<file path="src/rtl/vec_ctrl_pkg.sv">
// vec_ctrl_pkg -- shared definitions for the vector ALU sequencer.
//   state_t  : sequencer FSM states
//   OP_*     : ALU opcode encodings carried on cmd_op / alu_op
package vec_ctrl_pkg;

  typedef enum logic [2:0] {
    ST_IDLE = 3'd0,
    ST_RD_A = 3'd1,
    ST_RD_B = 3'd2,
    ST_EXEC = 3'd3,
    ST_WR   = 3'd4,
    ST_DONE = 3'd5
  } state_t;

  localparam logic [2:0] OP_PASS  = 3'b000;
  localparam logic [2:0] OP_GRAD  = 3'b001;
  localparam logic [2:0] OP_BLEND = 3'b010;

endpackage

</file>
<file path="src/rtl/vec_addr_gen.sv">
// vec_addr_gen -- element counter plus the three base+i address adders.
// Ports:
//   clk, rst_n        : clock, synchronous active-low reset
//   clr               : zero the element counter (command acceptance)
//   inc               : advance to the next element (end of a write)
//   src_a/src_b/dst   : latched base addresses
//   len               : latched element count (nonzero whenever last is used)
//   addr_a/b/d        : base + i, wrapping modulo 2^ADDR_W
//   last              : current element is the final one
module vec_addr_gen
  import vec_ctrl_pkg::*;
#(
  parameter int ADDR_W = 16,
  parameter int CNT_W  = 8
) (
  input  logic              clk,
  input  logic              rst_n,
  input  logic              clr,
  input  logic              inc,
  input  logic [ADDR_W-1:0] src_a,
  input  logic [ADDR_W-1:0] src_b,
  input  logic [ADDR_W-1:0] dst,
  input  logic [CNT_W-1:0]  len,
  output logic [ADDR_W-1:0] addr_a,
  output logic [ADDR_W-1:0] addr_b,
  output logic [ADDR_W-1:0] addr_d,
  output logic              last
);

  logic [CNT_W-1:0] idx;

  always_ff @(posedge clk) begin
    if (!rst_n) begin
      idx <= '0;
    end else if (clr) begin
      idx <= '0;
    end else if (inc) begin
      idx <= idx + CNT_W'(1);
    end
  end

  // Adders are ADDR_W wide so carries out of the top bit are dropped (wrap).
  assign addr_a = src_a + ADDR_W'(idx);
  assign addr_b = src_b + ADDR_W'(idx);
  assign addr_d = dst   + ADDR_W'(idx);
  assign last   = (idx == len - CNT_W'(1));

endmodule

</file>
<file path="src/rtl/vec_alu_seq.sv">
// vec_alu_seq -- sequences an element-wise ALU operation over memory vectors.
// For each element i: read A[src_a+i], read B[src_b+i], run the external
// combinational ALU, write the result to dst+i. Four cycles per element.
// Ports:
//   clk, rst_n                  : clock, synchronous active-low reset
//   cmd_valid/cmd_ready         : command handshake (ready only in IDLE)
//   cmd_op, cmd_vcsub           : ALU opcode and ALU bypass request
//   cmd_src_a/src_b/dst/len     : base addresses and element count
//   abort                       : cancel the running command (no done)
//   mem_rd_en/mem_we/mem_addr/mem_wdata/mem_rdata : single memory port,
//                                 read data returns one cycle after mem_rd_en
//   alu_op/alu_vcsub/alu_a/alu_b/alu_out : external combinational ALU
//   busy, done (pulse), err_div0 (sticky)
// Build option: define VEC_DIV0_GUARD_EN to store 0 and flag err_div0 when a
// gradient operation sees a zero B operand; otherwise err_div0 is tied low.
module vec_alu_seq
  import vec_ctrl_pkg::*;
#(
  parameter int ADDR_W = 16,
  parameter int CNT_W  = 8
) (
  input  logic              clk,
  input  logic              rst_n,
  input  logic              cmd_valid,
  output logic              cmd_ready,
  input  logic [2:0]        cmd_op,
  input  logic              cmd_vcsub,
  input  logic [ADDR_W-1:0] cmd_src_a,
  input  logic [ADDR_W-1:0] cmd_src_b,
  input  logic [ADDR_W-1:0] cmd_dst,
  input  logic [CNT_W-1:0]  cmd_len,
  input  logic              abort,
  output logic              mem_rd_en,
  output logic              mem_we,
  output logic [ADDR_W-1:0] mem_addr,
  output logic [31:0]       mem_wdata,
  input  logic [31:0]       mem_rdata,
  output logic [2:0]        alu_op,
  output logic              alu_vcsub,
  output logic [31:0]       alu_a,
  output logic [31:0]       alu_b,
  input  logic [31:0]       alu_out,
  output logic              busy,
  output logic              done,
  output logic              err_div0
);

  state_t            state, state_nxt;
  logic              accept;
  logic [2:0]        op_q;
  logic              vcsub_q;
  logic [ADDR_W-1:0] src_a_q, src_b_q, dst_q;
  logic [CNT_W-1:0]  len_q;
  logic [31:0]       alu_a_q, alu_b_q, result_q;
  logic [ADDR_W-1:0] addr_a, addr_b, addr_d;
  logic              last;
  logic              div0;

  function automatic logic [31:0] exec_result(input logic zero_div, input logic [31:0] alu_res);
    return zero_div ? 32'd0 : alu_res;
  endfunction

  assign accept = (state == ST_IDLE) && cmd_valid;

`ifdef VEC_DIV0_GUARD_EN
  assign div0 = (op_q == OP_GRAD) && !vcsub_q && (mem_rdata == 32'd0);
`else
  assign div0 = 1'b0;
`endif

  vec_addr_gen #(.ADDR_W(ADDR_W), .CNT_W(CNT_W)) u_addr_gen (
    .clk    (clk),
    .rst_n  (rst_n),
    .clr    (accept),
    .inc    (state == ST_WR),
    .src_a  (src_a_q),
    .src_b  (src_b_q),
    .dst    (dst_q),
    .len    (len_q),
    .addr_a (addr_a),
    .addr_b (addr_b),
    .addr_d (addr_d),
    .last   (last)
  );

  // State register
  always_ff @(posedge clk) begin
    if (!rst_n) state <= ST_IDLE;
    else        state <= state_nxt;
  end

  // Next-state logic; abort overrides every non-IDLE transition
  always_comb begin
    state_nxt = state;
    case (state)
      ST_IDLE: if (cmd_valid) state_nxt = (cmd_len == '0) ? ST_DONE : ST_RD_A;
      ST_RD_A: state_nxt = ST_RD_B;
      ST_RD_B: state_nxt = ST_EXEC;
      ST_EXEC: state_nxt = ST_WR;
      ST_WR:   state_nxt = last ? ST_DONE : ST_RD_A;
      ST_DONE: state_nxt = ST_IDLE;
      default: state_nxt = ST_IDLE;
    endcase
    if (abort && state != ST_IDLE) state_nxt = ST_IDLE;
  end

  // Command latch and operand/result registers
  always_ff @(posedge clk) begin
    if (!rst_n) begin
      op_q     <= '0;
      vcsub_q  <= 1'b0;
      src_a_q  <= '0;
      src_b_q  <= '0;
      dst_q    <= '0;
      len_q    <= '0;
      alu_a_q  <= '0;
      alu_b_q  <= '0;
      result_q <= '0;
      err_div0 <= 1'b0;
    end else begin
      if (accept) begin
        op_q     <= cmd_op;
        vcsub_q  <= cmd_vcsub;
        src_a_q  <= cmd_src_a;
        src_b_q  <= cmd_src_b;
        dst_q    <= cmd_dst;
        len_q    <= cmd_len;
        err_div0 <= 1'b0;
      end
      if (state == ST_RD_B) alu_a_q <= mem_rdata;
      if (state == ST_EXEC) begin
        alu_b_q  <= mem_rdata;
        result_q <= exec_result(div0, alu_out);
        if (div0) err_div0 <= 1'b1;
      end
    end
  end

  // B arrives during EXEC; feed it straight to the ALU so the result can be
  // registered on the same edge and written in WR.
  assign alu_b     = (state == ST_EXEC) ? mem_rdata : alu_b_q;
  assign alu_a     = alu_a_q;
  assign alu_op    = op_q;
  assign alu_vcsub = vcsub_q;
  assign mem_wdata = result_q;

  // Output decode
  always_comb begin
    cmd_ready = (state == ST_IDLE);
    busy      = (state != ST_IDLE);
    done      = (state == ST_DONE);
    mem_rd_en = 1'b0;
    mem_we    = 1'b0;
    mem_addr  = '0;
    case (state)
      ST_RD_A: begin mem_rd_en = 1'b1; mem_addr = addr_a; end
      ST_RD_B: begin mem_rd_en = 1'b1; mem_addr = addr_b; end
      ST_WR:   begin mem_we    = 1'b1; mem_addr = addr_d; end
      default: ;
    endcase
  end

endmodule

</file>
<file path="config.mk">
export PLATFORM = asap7
export DESIGN_NAME = vec_alu_seq
export DESIGN_NICKNAME = d
export VERILOG_FILES = /design/src/rtl/vec_ctrl_pkg.sv /design/src/rtl/vec_addr_gen.sv /design/src/rtl/vec_alu_seq.sv
export SDC_FILE = /design/constraint.sdc
export NUM_CORES = 1
export LEC_CHECK = 0
export ABC_AREA = 0
export BUFFER_PORTS_ARGS = -buffer_cell BUFx2_ASAP7_75t_R
export CELL_PAD_IN_SITES_DETAIL_PLACEMENT = 0
export CELL_PAD_IN_SITES_GLOBAL_PLACEMENT = 1
export CORE_MARGIN = 1.5
export CORE_UTILIZATION = 45
export CORNER = WC
export DETAILED_ROUTE_END_ITERATION = 8
export PLACE_DENSITY = 0.95
export SLEW_MARGIN = 40
export SYNTH_ARGS = -nofsm -noshare
export SYNTH_HDL_FRONTEND = slang
export SYNTH_SLANG_ARGS = --single-unit
</file>
<file path="constraint.sdc">
# times in ps, capacitances in fF
create_clock -name clk -period 1890 [get_ports clk]
set_input_delay 378 -clock clk [delete_from_list [all_inputs] [get_ports clk]]
set_output_delay 378 -clock clk [all_outputs]
set_load 0.5 [all_outputs]
</file>
* Word level (Yosys, flattened, before mapping) *
Cells that the tools add are included.

storage, ports and cells
  flip-flop bits (word level) = 167
  latch bits = 0
  bits in writable memories = 0
  ROM bits = 0
  bits of input ports = 128
  output and inout port bits = 122
  word-level logic and storage cells = 40
  memories = 0

cells by class
  $add $sub $neg = 5
  multiply operators = 0
  divide/modulo/power cells = 0
  $lt $le $gt $ge = 0
  equality and inequality tests = 7
  shift-type cells = 0
  multiplexer cells = 8
  bitwise gates (word level) = 1
  reduce and logical (&&, ||, !) cells = 8

operators with widths
  kind                                                                    number
  16-bit by 8-bit adder with 16-bit output                                3
  16-bit one-hot mux with 3 select lines                                  1
  32-bit two-way mux                                                      1
  3-bit one-hot mux with 5 select lines                                   1
  3-bit two-way mux                                                       3
  8-bit by 1-bit adder with 8-bit output (second input constant)          1
  8-bit equality test                                                     1
  8-bit logical NOT                                                       1
  8-bit by 1-bit subtractor with 8-bit output (second input constant)     1
  3-bit by 2-bit equality test with 1-bit output (second input constant)  2
  3-bit equality test (second input constant)                             2
  2-bit OR reduction                                                      3
  3-bit by 1-bit equality test with 1-bit output (second input constant)  1
  3-bit logical NOT                                                       1
  3-bit nonzero test                                                      1
  1-bit logical AND                                                       2
  1-bit two-way mux                                                       2
  2-bit inequality test (second input constant)                           1
  1-bit inverter                                                          1

* Depth between registers and ports, before layout *
Gate-level depths: netlist (run 1).

  depth in word-level cells = 4
  mapped depth = 13
  depth with buffers taken out = 12

* By module *
A second synthesis (run 1) with hierarchy kept.

second synthesis, totals
  cells, all modules = 1164
  area total of the unflattened synthesis = 145.727 µm²

modules (own cells, without submodules)
  module        times used  cells an instance  area each (µm²)  sequential area each (µm²)
  vec_alu_seq   1           898                113.389          46.364
  vec_addr_gen  1           266                32.338           2.333

* Worst setup path before layout (run 1) *
OpenSTA, ideal clock, no wires.

  kind = reg2out
  start point = reg state[1]
  end point = out mem_addr[10]
  arrival time = 598.8 ps
  data required time = 1512.0 ps
  setup slack = 913.2 ps
  stages on the path, launching flop included = 14
  path buffers = 2
  cells stage by stage = DFFHQNx1 > BUFx6f > INVx3 > BUFx6f > AO221x1 > OR2x2 > NOR2x1 > FAx1 > MAJx2 > AO21x1 > OA31x2 > AOI21x1 > XOR2x2 > AND2x4

on the way
  word-level cells in the longest chain between the ends = 2
  elaborated cells between the ends (all ways) = 4
  those cells by class = 3 x eq/ne; 1 x mux

ends and longest elaborated chain
  what                                               line                RTL
  start, declared                                    vec_alu_seq.sv:48   state_t state, state_nxt;
  start signal, assigned                             vec_alu_seq.sv:89   else state <= state_nxt;
  3-bit equality test, or another cell as far along  vec_alu_seq.sv:155  case (state)
  16-bit one-hot mux with 3 select lines *           vec_alu_seq.sv:155
  end, declared                                      vec_alu_seq.sv:35   output logic [ADDR_W-1:0] mem_addr,

Mark *: on every way between the ends. The rest lies on a longest branch, timed or not.

* Worst setup path in the final report (run 1) *
Same ends and word-level chain as after synthesis.

==> results.toml, run 1 <==
[outcome]
run_status = "finished clean"

[floorplan]
rows = 62
dieWidth_um = 20.0
start_util = 0.458
dieArea_um2 = 399
fp.dieH_um = 20.0
ioPinCount = 250
core_um2 = 283

[worst_setup_path]
r2r.worst_path.cells = 9
cp-start-kind = "flop"
worstPathRequired_ps = 1512
endpoint_kind = "output pin"
critPathSlowestCell = "DFFHQNx3"
crit_chain = "INVx3, AND3x1, OA21x2, OR2x2, NOR2x1, FAx1, MAJx2, AO21x1, OA31x2, AOI21x1, XOR2x2, AND2x4, BUFx2"
arrival_ps = 885
cp_max_fo = 30
path_buf_inv = 2
worstSetupPathType = "reg -> out"
cp_slowest_stage_delay_ps = 176
path_depth = 13
cpLargestDelayFamily = "flip-flops"

[clock_network]
cts_tree = "built"
insertion_delay_ps = 128
ctsRootBufferMaster = "BUFx4"
cts_resized = 0
postCtsHoldBufs = 0
postCtsSetupBuffers = 0
cts_num_sinks = 167
clk_pin_slew_ps = 30
clk_path_buf_depth = 2
cts_buffers = 17
cts_max_level = 4

[cells_and_area]
drive_gt1_frac = 0.527
nets = 1263
area_delta_synth_final_pct = 13.6
diodes = 0

[routing]
drt-initial-drc-count = 176
wl_um = 2900
wl_m3_um = 1240
avgViaCountPerCell = 7.15
drc_errors = 0
num_vias = 9089
postRouteAntennaNets = 0
top_layer = "M5"
drt_pass1_iterations = 4
wl_m2_um = 1020
wl_m4_um = 384
routedWlPerCell_um = 2.28

[pwr]
internal-power_uw = 151
power_uw = 209
pwr-share-comb = 0.185
p_switching_uw = 56.3
clkPwrFrac = 0.366
pwr-share-seq = 0.448
leakage_nw = 2070
p_sw_frac = 0.268
powerDensity_mw_per_mm2 = 1420
vdd_ir_drop_max_mv = 0.708

[sta]
period_needed_ps = 1263
slew_viol_final = 0
finClkSkew_ps = 9.00
finalSetupViolCount = 0
max-slew-margin-rel = 0.455
fmax_ghz = 0.792
worstMarginPinSlew_ps = 175
rsz0062_at_grt = "false"
finalCritPeriodShare = 0.668
hold_viol = 0
fin_setup_tns_ps = 0

[logic_synthesis]
ys_ff_latch = 167
postSynthCellCount = 1045
synth_cell_types = 46
synth_async_sr_flop_share = 0
syn_area_um2 = 130
syn-num-nets = 1174
yosysWarnings = 1
seq_area_frac_synth = 0.376
synth_flop_cell = "DFFHQNx1"
avgSynthCellArea_um2 = 0.124

[hold_path]
hold_path_class = "reg -> reg"
hold_depth = 2

[global_routing]
overflow = 0
grt_start_max_net_pins = 83
track_usage = 0.0863
grt_pass1_vias = 8327
grt_pass1_wl_um = 4440

[run]
drv_cap = 0

[placement]
io_buffer_count = 248
place.gp.congestion = 0.574
hpwlAfterDp_um = 2210
## worst min-delay path: stages, from the launching register on
cell	delay (ps)
DFFHQNx1	74
INVx1	15
OA211x2	47
## cells by family (layout without fill, tap and decap cells)
kind of cell,Yosys count,count (layout),share of synthesized area
other,1,1,0.000338
buffers and inverters,283,385,0.145
adder cells (fa/ha/maj),5,5,0.00563
AO/OA/AOI/OAI,269,269,0.240
AND/OR/NAND/NOR,300,300,0.209
flip-flops,167,167,0.376
XOR/XNOR,20,20,0.0248
## registers in the layout, summed over array words and instances (netlist names)
| signal | flops |
|---|---|
| src_a_q | 16 |
| src_b_q | 16 |
| dst_q | 16 |
| state | 3 |
| alu_op | 3 |
| len_q | 8 |
| alu_vcsub | 1 |
| alu_a | 32 |
| alu_b_q | 32 |
| mem_wdata | 32 |
| u_addr_gen.idx | 8 |
## power groups by stage
stage | registers (mW) | logic (mW) | clock network (mW)
after global placement | 0.0967 | 0.0367 | 0
after detailed placement | 0.0967 | 0.0381 | 0
after global routing | 0.0941 | 0.0408 | 0.0801
after CTS | 0.0939 | 0.0383 | 0.0772
final | 0.0940 | 0.0388 | 0.0767
after floorplan | 0.0957 | 0.0335 | 0
## metal layers
| metal | up-vias | track usage |
|---|---|---|
| M1 | 3559 | - |
| M2 | 4720 | 0.176 |
| M3 | 601 | 0.151 |
| M4 | 209 | 0.0532 |
| M5 | 0 | 0.0481 |
| M6 | 0 | 0 |
| M7 | - | 0 |
## cells in the final DEF (no fill, tap or decap), types with 4 or more instances in the layout
master        count
AO21x1           50
BUFx4             4
AND2x2           54
OAI21x1          12
OR3x1            10
NOR2x1           29
OR2x2            42
OA22x2           11
CKINVDCx5p33      4
DFFHQNx1        166
BUFx10           17
INVx3             5
OA21x2           24
INVx1            83
AOI21x1           7
XOR2x2            9
XNOR2x2          11
BUFx2           251
OA211x2         135
AND4x1            8
NAND2x1         121
MAJx2             4
BUFx16f           4
BUFx12f           5
AND3x1           22
AOI211x1          4
OAI22x1          10
## cell usage after synthesis (all sizes together), types with 11 or more instances
cell,n,area share
NOR2,29,0.020
AND2,56,0.039
OR2,42,0.028
NAND2,122,0.083
XNOR2,11,0.014
AND3,24,0.016
OA211,135,0.12
OA22,11,0.012
DFFHQN,167,0.38
AO21,51,0.035
OA21,24,0.019
INV,85,0.029
OAI21,12,0.011
BUF,198,0.12
## cell type report
type / instances / area, um2
multi-input combinational: 594 / 62.1
clock buffer: 21 / 4.39
inverter: 85 / 3.78
tie: 1 / 0.0437
clock inverter: 11 / 2.41
fill: 1400 / 136
tap: 124 / 3.62
timing repair buffer: 268 / 22.2
sequential: 167 / 48.7
## metrics by stage
stage	area, um2	hold WS [ps]	std cells	setup WS [ps]	utilization
after floorplan	130	118	1045	913	-
after global placement	137	114	1227	768	0.484
after detailed placement	139	114	1235	759	0.493
after CTS	146	114	1267	621	0.517
after global routing	147	116	1271	590	0.520
final	147	114	1271	627	0.520
## path summary, 6_finish.rpt
check                            start  slack (ps)                         to
min          mem_wdata[2]$_SDFFE_PN0P_         114  mem_wdata[2]$_SDFFE_PN0P_
min reg2reg  mem_wdata[2]$_SDFFE_PN0P_         114  mem_wdata[2]$_SDFFE_PN0P_
max reg2reg      state[0]$_SDFFE_PP0P_        1204      dst_q[7]$_SDFFE_PN0P_
max              state[1]$_SDFFE_PP0P_         627               mem_addr[10]
Power figures use the tool's default switching activity.
==> inputs of run 2 (changes only) <==
Settings changed: CORE_UTILIZATION 45 to 42, PLACE_DENSITY 0.95 to 0.93.
Clock period 1890 ps to 1171 ps, I/O delays scaled along.
==> results.toml, run 2 (synthesis gave the netlist of run 1 again) <==
[global_routing]
grt_pass1_wl_um = 4460
grt_start_max_net_pins = 81
grt_pass1_vias = 8165
track_usage = 0.0818
overflow = 0

[cells_and_area]
seq_area_um2 = 48.7
area_delta_synth_final_pct = 13.9
layout_common_cells = "BUFx2, DFFHQNx1, OA211x2"
multiInputGateArea_um2 = 62.1
stdcell_count = 1276
final_common_cell = "BUFx2"
fillCellCount = 1491
nets = 1265
diodes = 0
drive_gt1_frac = 0.527

[run]
drv_cap = 0

[placement]
io_buffer_count = 248
hpwlAfterDp_um = 2220
place.gp.congestion = 0.583
dp.cells = 1237

[floorplan]
fp.dieH_um = 20.6
dieWidth_um = 20.6
start_util = 0.428
dieArea_um2 = 423
rows = 64
core_um2 = 302
ioPinCount = 250

[sta]
max-slew-margin-rel = 0.494
worstMarginPinSlew_ps = 162
hold_viol = 0
fmax_ghz = 0.940
slew_viol_final = 0
rsz0062_at_grt = "false"
finalSetupViolCount = 0
finalCritPeriodShare = 0.908
finClkSkew_ps = 8.27
period_needed_ps = 1063
fin_setup_tns_ps = 0

[clock_network]
cts_buffers = 17
ctsRootBufferMaster = "BUFx4"
cts_tree = "built"
cts_max_level = 4
postCtsHoldBufs = 0
clk_path_buf_depth = 2
cts_num_sinks = 167
postCtsSetupBuffers = 0
cts_resized = 0
insertion_delay_ps = 125
clk_pin_slew_ps = 25

[pwr]
vdd_ir_drop_max_mv = 0.885
leakage_nw = 2090
power_uw = 332
powerDensity_mw_per_mm2 = 2250

[worst_setup_path]
worstPathRequired_ps = 937
reg2reg_from = "state[1]$_SDFFE_PP0P_"
cp-start-kind = "flop"
r2r.worst_path.cells = 8
rrSetupSlack_ps = 544
worstSetupPathType = "reg -> out"
arrival_ps = 829
r2r-end = "dst_q[10]$_SDFFE_PN0P_"
cp_slowest_stage_delay_ps = 138
critPathSlowestCell = "DFFHQNx2"
crit_chain = "INVx3, AND3x1, OA21x2, OR2x2, NOR2x1, FAx1, MAJx2, AO21x1, OA31x2, AOI21x1, XOR2x2, AND2x4, BUFx2"
cp_max_fo = 17
endpoint_kind = "output pin"

[routing]
drt_pass1_iterations = 4
drt-initial-drc-count = 261
num_vias = 9074
routedWlPerCell_um = 2.29
wl_um = 2920
drc_errors = 0
avgViaCountPerCell = 7.11
postRouteAntennaNets = 0

[hold_path]
hold_depth = 2
hold-path-endpoint = "mem_wdata[22]$_SDFFE_PN0P_"
hold_path_class = "reg -> reg"
hold_start = "mem_wdata[22]$_SDFFE_PN0P_"

[outcome]
run_status = "finished clean"
-- run 2: cell count changes in the layout (fill, tap and decap cells not counted), sizes merged --
cell,change
BUF,+1
-- run 2: per-stage QoR --
stage               hold WS, ps  cell area [um2]   util  setup slack [ps]
global placement            113              137  0.454               252
global route                115              148  0.488              71.8
detailed placement          113              139  0.460               246
CTS                         114              146  0.482               106
finish                      114              148  0.488               108
floorplan                   118              130      -               338
-- run 2: final cells by class --
| type | count | share of cell area |
|---|---|---|
| multi-input cells | 594 | 0.421 |
| clock buffers | 20 | 0.0277 |
| repair buffers | 270 | 0.154 |
| well taps | 128 | 0.0253 |
| tie cells | 1 | 0.000296 |
| flip-flops and latches | 167 | 0.330 |
| clock inverters | 11 | 0.0163 |
| inverters | 85 | 0.0256 |
-- run 2: how the worst max path moves through the flow --
stage	end	startpoint	depth (start not counted)
2_1_floorplan	mem_addr[10]	state[1]$_SDFFE_PP0P_	13
3_3_place_gp	mem_addr[10]	state[1]$_SDFFE_PP0P_	13
3_5_place_dp	mem_addr[10]	state[1]$_SDFFE_PP0P_	13
4_1_cts	mem_addr[10]	state[1]$_SDFFE_PP0P_	13
5_1_grt	mem_addr[10]	state[1]$_SDFFE_PP0P_	13
6_report	mem_addr[10]	state[1]$_SDFFE_PP0P_	13
-- run 2: critical path: cells and delay by family (launching register included) --
| kind | cells | cell delay, ps |
|---|---|---|
| AOI/OAI and AO/OA | 4 | 157 |
| buffers and inverters | 2 | 95 |
| DFF | 1 | 138 |
| adders and majority gates | 2 | 114 |
| xor gates and xnor gates | 1 | 61 |
| and+or+nand+nor | 4 | 133 |
-- run 2: report_power, final --
group | switching (mW) | internal, mW | leakage [nW]
logic | 0.0273 | 0.0332 | 1540
clock network | 0.0564 | 0.0625 | 106
registers | 0.00684 | 0.144 | 440
total | 0.0905 | 0.240 | 2090
-- run 2: metal layers --
layer	vias up	track usage	wire [um]	part of all wire
M1	3562	-	-	-
M2	4740	0.168	1060	0.36
M3	588	0.143	1260	0.43
M4	184	0.0508	362	0.12
M5	0	0.0445	243	0.083
M6	0	0	0	0
M7	-	0	0	0
==> inputs of run 3 (changes only) <==
--- a/constraint.sdc
+++ b/constraint.sdc
@@ -4,2 +4,2 @@
 set_output_delay 234.2 -clock clk [all_outputs]
-set_load 0.5 [all_outputs]
+set_load 1 [all_outputs]
==> results.toml, run 3 (synthesis gave the netlist of run 1 again) <==
[clock_network]
clk_pin_slew_ps = 26
cts_max_level = 4
insertion_delay_ps = 126
postCtsSetupBuffers = 0
ctsRootBufferMaster = "BUFx4"
postCtsHoldBufs = 0
cts_resized = 0
cts_buffers = 17
clk_path_buf_depth = 2
cts_tree = "built"
cts_num_sinks = 167

[routing]
postRouteAntennaNets = 0
wl_um = 2900
drt-initial-drc-count = 219
avgViaCountPerCell = 7.01
drt_pass1_iterations = 3
drc_errors = 0
num_vias = 8934
routedWlPerCell_um = 2.28

[floorplan]
dieArea_um2 = 423
rows = 64
core_um2 = 302
start_util = 0.428
ioPinCount = 250
fp.dieH_um = 20.6
dieWidth_um = 20.6

[global_routing]
grt_pass1_vias = 8231
track_usage = 0.0811
grt_start_max_net_pins = 81
overflow = 0
grt_pass1_wl_um = 4400

[sta]
max-slew-margin-rel = 0.452
slew_viol_final = 0
finalSetupViolCount = 0
period_needed_ps = 1081
rsz0062_at_grt = "false"
worstMarginPinSlew_ps = 175
hold_viol = 0
setup_ws_ps = 90.1
finClkSkew_ps = 8.31
finalCritPeriodShare = 0.923
fin_setup_tns_ps = 0
fmax_ghz = 0.925

[placement]
place.gp.congestion = 0.587
io_buffer_count = 248
dp_slack_ps = 227
dpl-instance-area_um2 = 139
dp.cells = 1235
hpwlAfterDp_um = 2210

[cells_and_area]
stdcell_count = 1274
final_common_cell = "BUFx2"
multiInputGateArea_um2 = 62.1
area_delta_synth_final_pct = 13.4
final_util = 0.486
stdcell_area_um2 = 147
nets = 1263
layout_common_cells = "BUFx2, DFFHQNx1, OA211x2"
fillCellCount = 1478
seq_area_um2 = 48.7
drive_gt1_frac = 0.526
diodes = 0

[worst_setup_path]
crit_path_end = "mem_addr[10]"
reg2reg_from = "state[1]$_SDFFE_PP0P_"
critPathSlowestCell = "DFFHQNx1"
path_buf_inv = 2
cp_slowest_stage_delay_ps = 138
rrSetupSlack_ps = 492
cpLargestDelayFamily = "compound AO/OA/AOI/OAI gates"
worstSetupPathType = "reg -> out"
worstPathRequired_ps = 937
cp_max_fo = 13
crit_chain = "INVx1, AO221x1, OR2x2, NOR2x1, FAx1, MAJx2, AO21x1, OA31x2, AOI21x1, XOR2x2, AND2x4, BUFx2"
arrival_ps = 847
path_depth = 12
r2r.worst_path.cells = 7
crit_path_start = "state[0]$_SDFFE_PP0P_"
endpoint_kind = "output pin"
cp-start-kind = "flop"
r2r-end = "src_b_q[7]$_SDFFE_PN0P_"

[hold_path]
hold_path_class = "reg -> reg"

[pwr]
vdd_ir_drop_max_mv = 0.928
powerDensity_mw_per_mm2 = 2220
leakage_nw = 2070

[run]
drv_cap = 0

[outcome]
run_status = "finished clean"
## run 3: stage by stage
| stage | total power, mW | hold slack (ps) |
|---|---|---|
| global placement | 0.215 | 113 |
| global route | 0.336 | 117 |
| floorplan | 0.208 | 118 |
| detailed placement | 0.217 | 114 |
| finish | 0.327 | 114 |
| CTS | 0.327 | 115 |
## run 3: tightest hold or removal path, cell delays in order, from the launching register on
cell	delay, ps
DFFHQNx1	73
INVx1	15
OA211x2	47
## run 3: layout make-up
| cell class | instances | share of cell area |
|---|---|---|
| clock buffers | 19 | 0.0248 |
| clock inverters | 12 | 0.0164 |
| inverters | 85 | 0.0257 |
| multi-input cells | 594 | 0.423 |
| flip-flops and latches | 167 | 0.332 |
| well taps | 128 | 0.0254 |
| tie cells | 1 | 0.000298 |
| repair buffers | 268 | 0.153 |
## run 3: routing by layer
metal	up-vias	part of all wire	routed length, um	global-route usage
M6	0	0	0	0
M2	4634	0.36	1060	0.165
M4	210	0.12	346	0.0474
M1	3558	-	-	-
M7	-	0	0	0
M3	532	0.43	1250	0.142
M5	0	0.087	252	0.0480
## run 3: how the worst min path moves through the flow
stage                                    from                        endpoint  slack [ps]  cells past startpoint
6_report           mem_wdata[26]$_SDFFE_PN0P_      mem_wdata[26]$_SDFFE_PN0P_         114                      2
5_1_grt            mem_wdata[24]$_SDFFE_PN0P_      mem_wdata[24]$_SDFFE_PN0P_         117                      2
4_1_cts            mem_wdata[23]$_SDFFE_PN0P_      mem_wdata[23]$_SDFFE_PN0P_         115                      2
3_5_place_dp       mem_wdata[16]$_SDFFE_PN0P_      mem_wdata[16]$_SDFFE_PN0P_         114                      2
3_3_place_gp       mem_wdata[31]$_SDFFE_PN0P_      mem_wdata[31]$_SDFFE_PN0P_         113                      2
2_1_floorplan  u_addr_gen.idx[6]$_SDFFE_PP0P_  u_addr_gen.idx[7]$_SDFFE_PP0P_         118                      2
## run 3: power by group
group / leakage (nW) / internal, mW / switching [mW]
combinational: 1530 / 0.0329 / 0.0278
clock: 98.0 / 0.0565 / 0.0565
sequential: 440 / 0.144 / 0.00698
total: 2070 / 0.233 / 0.0912
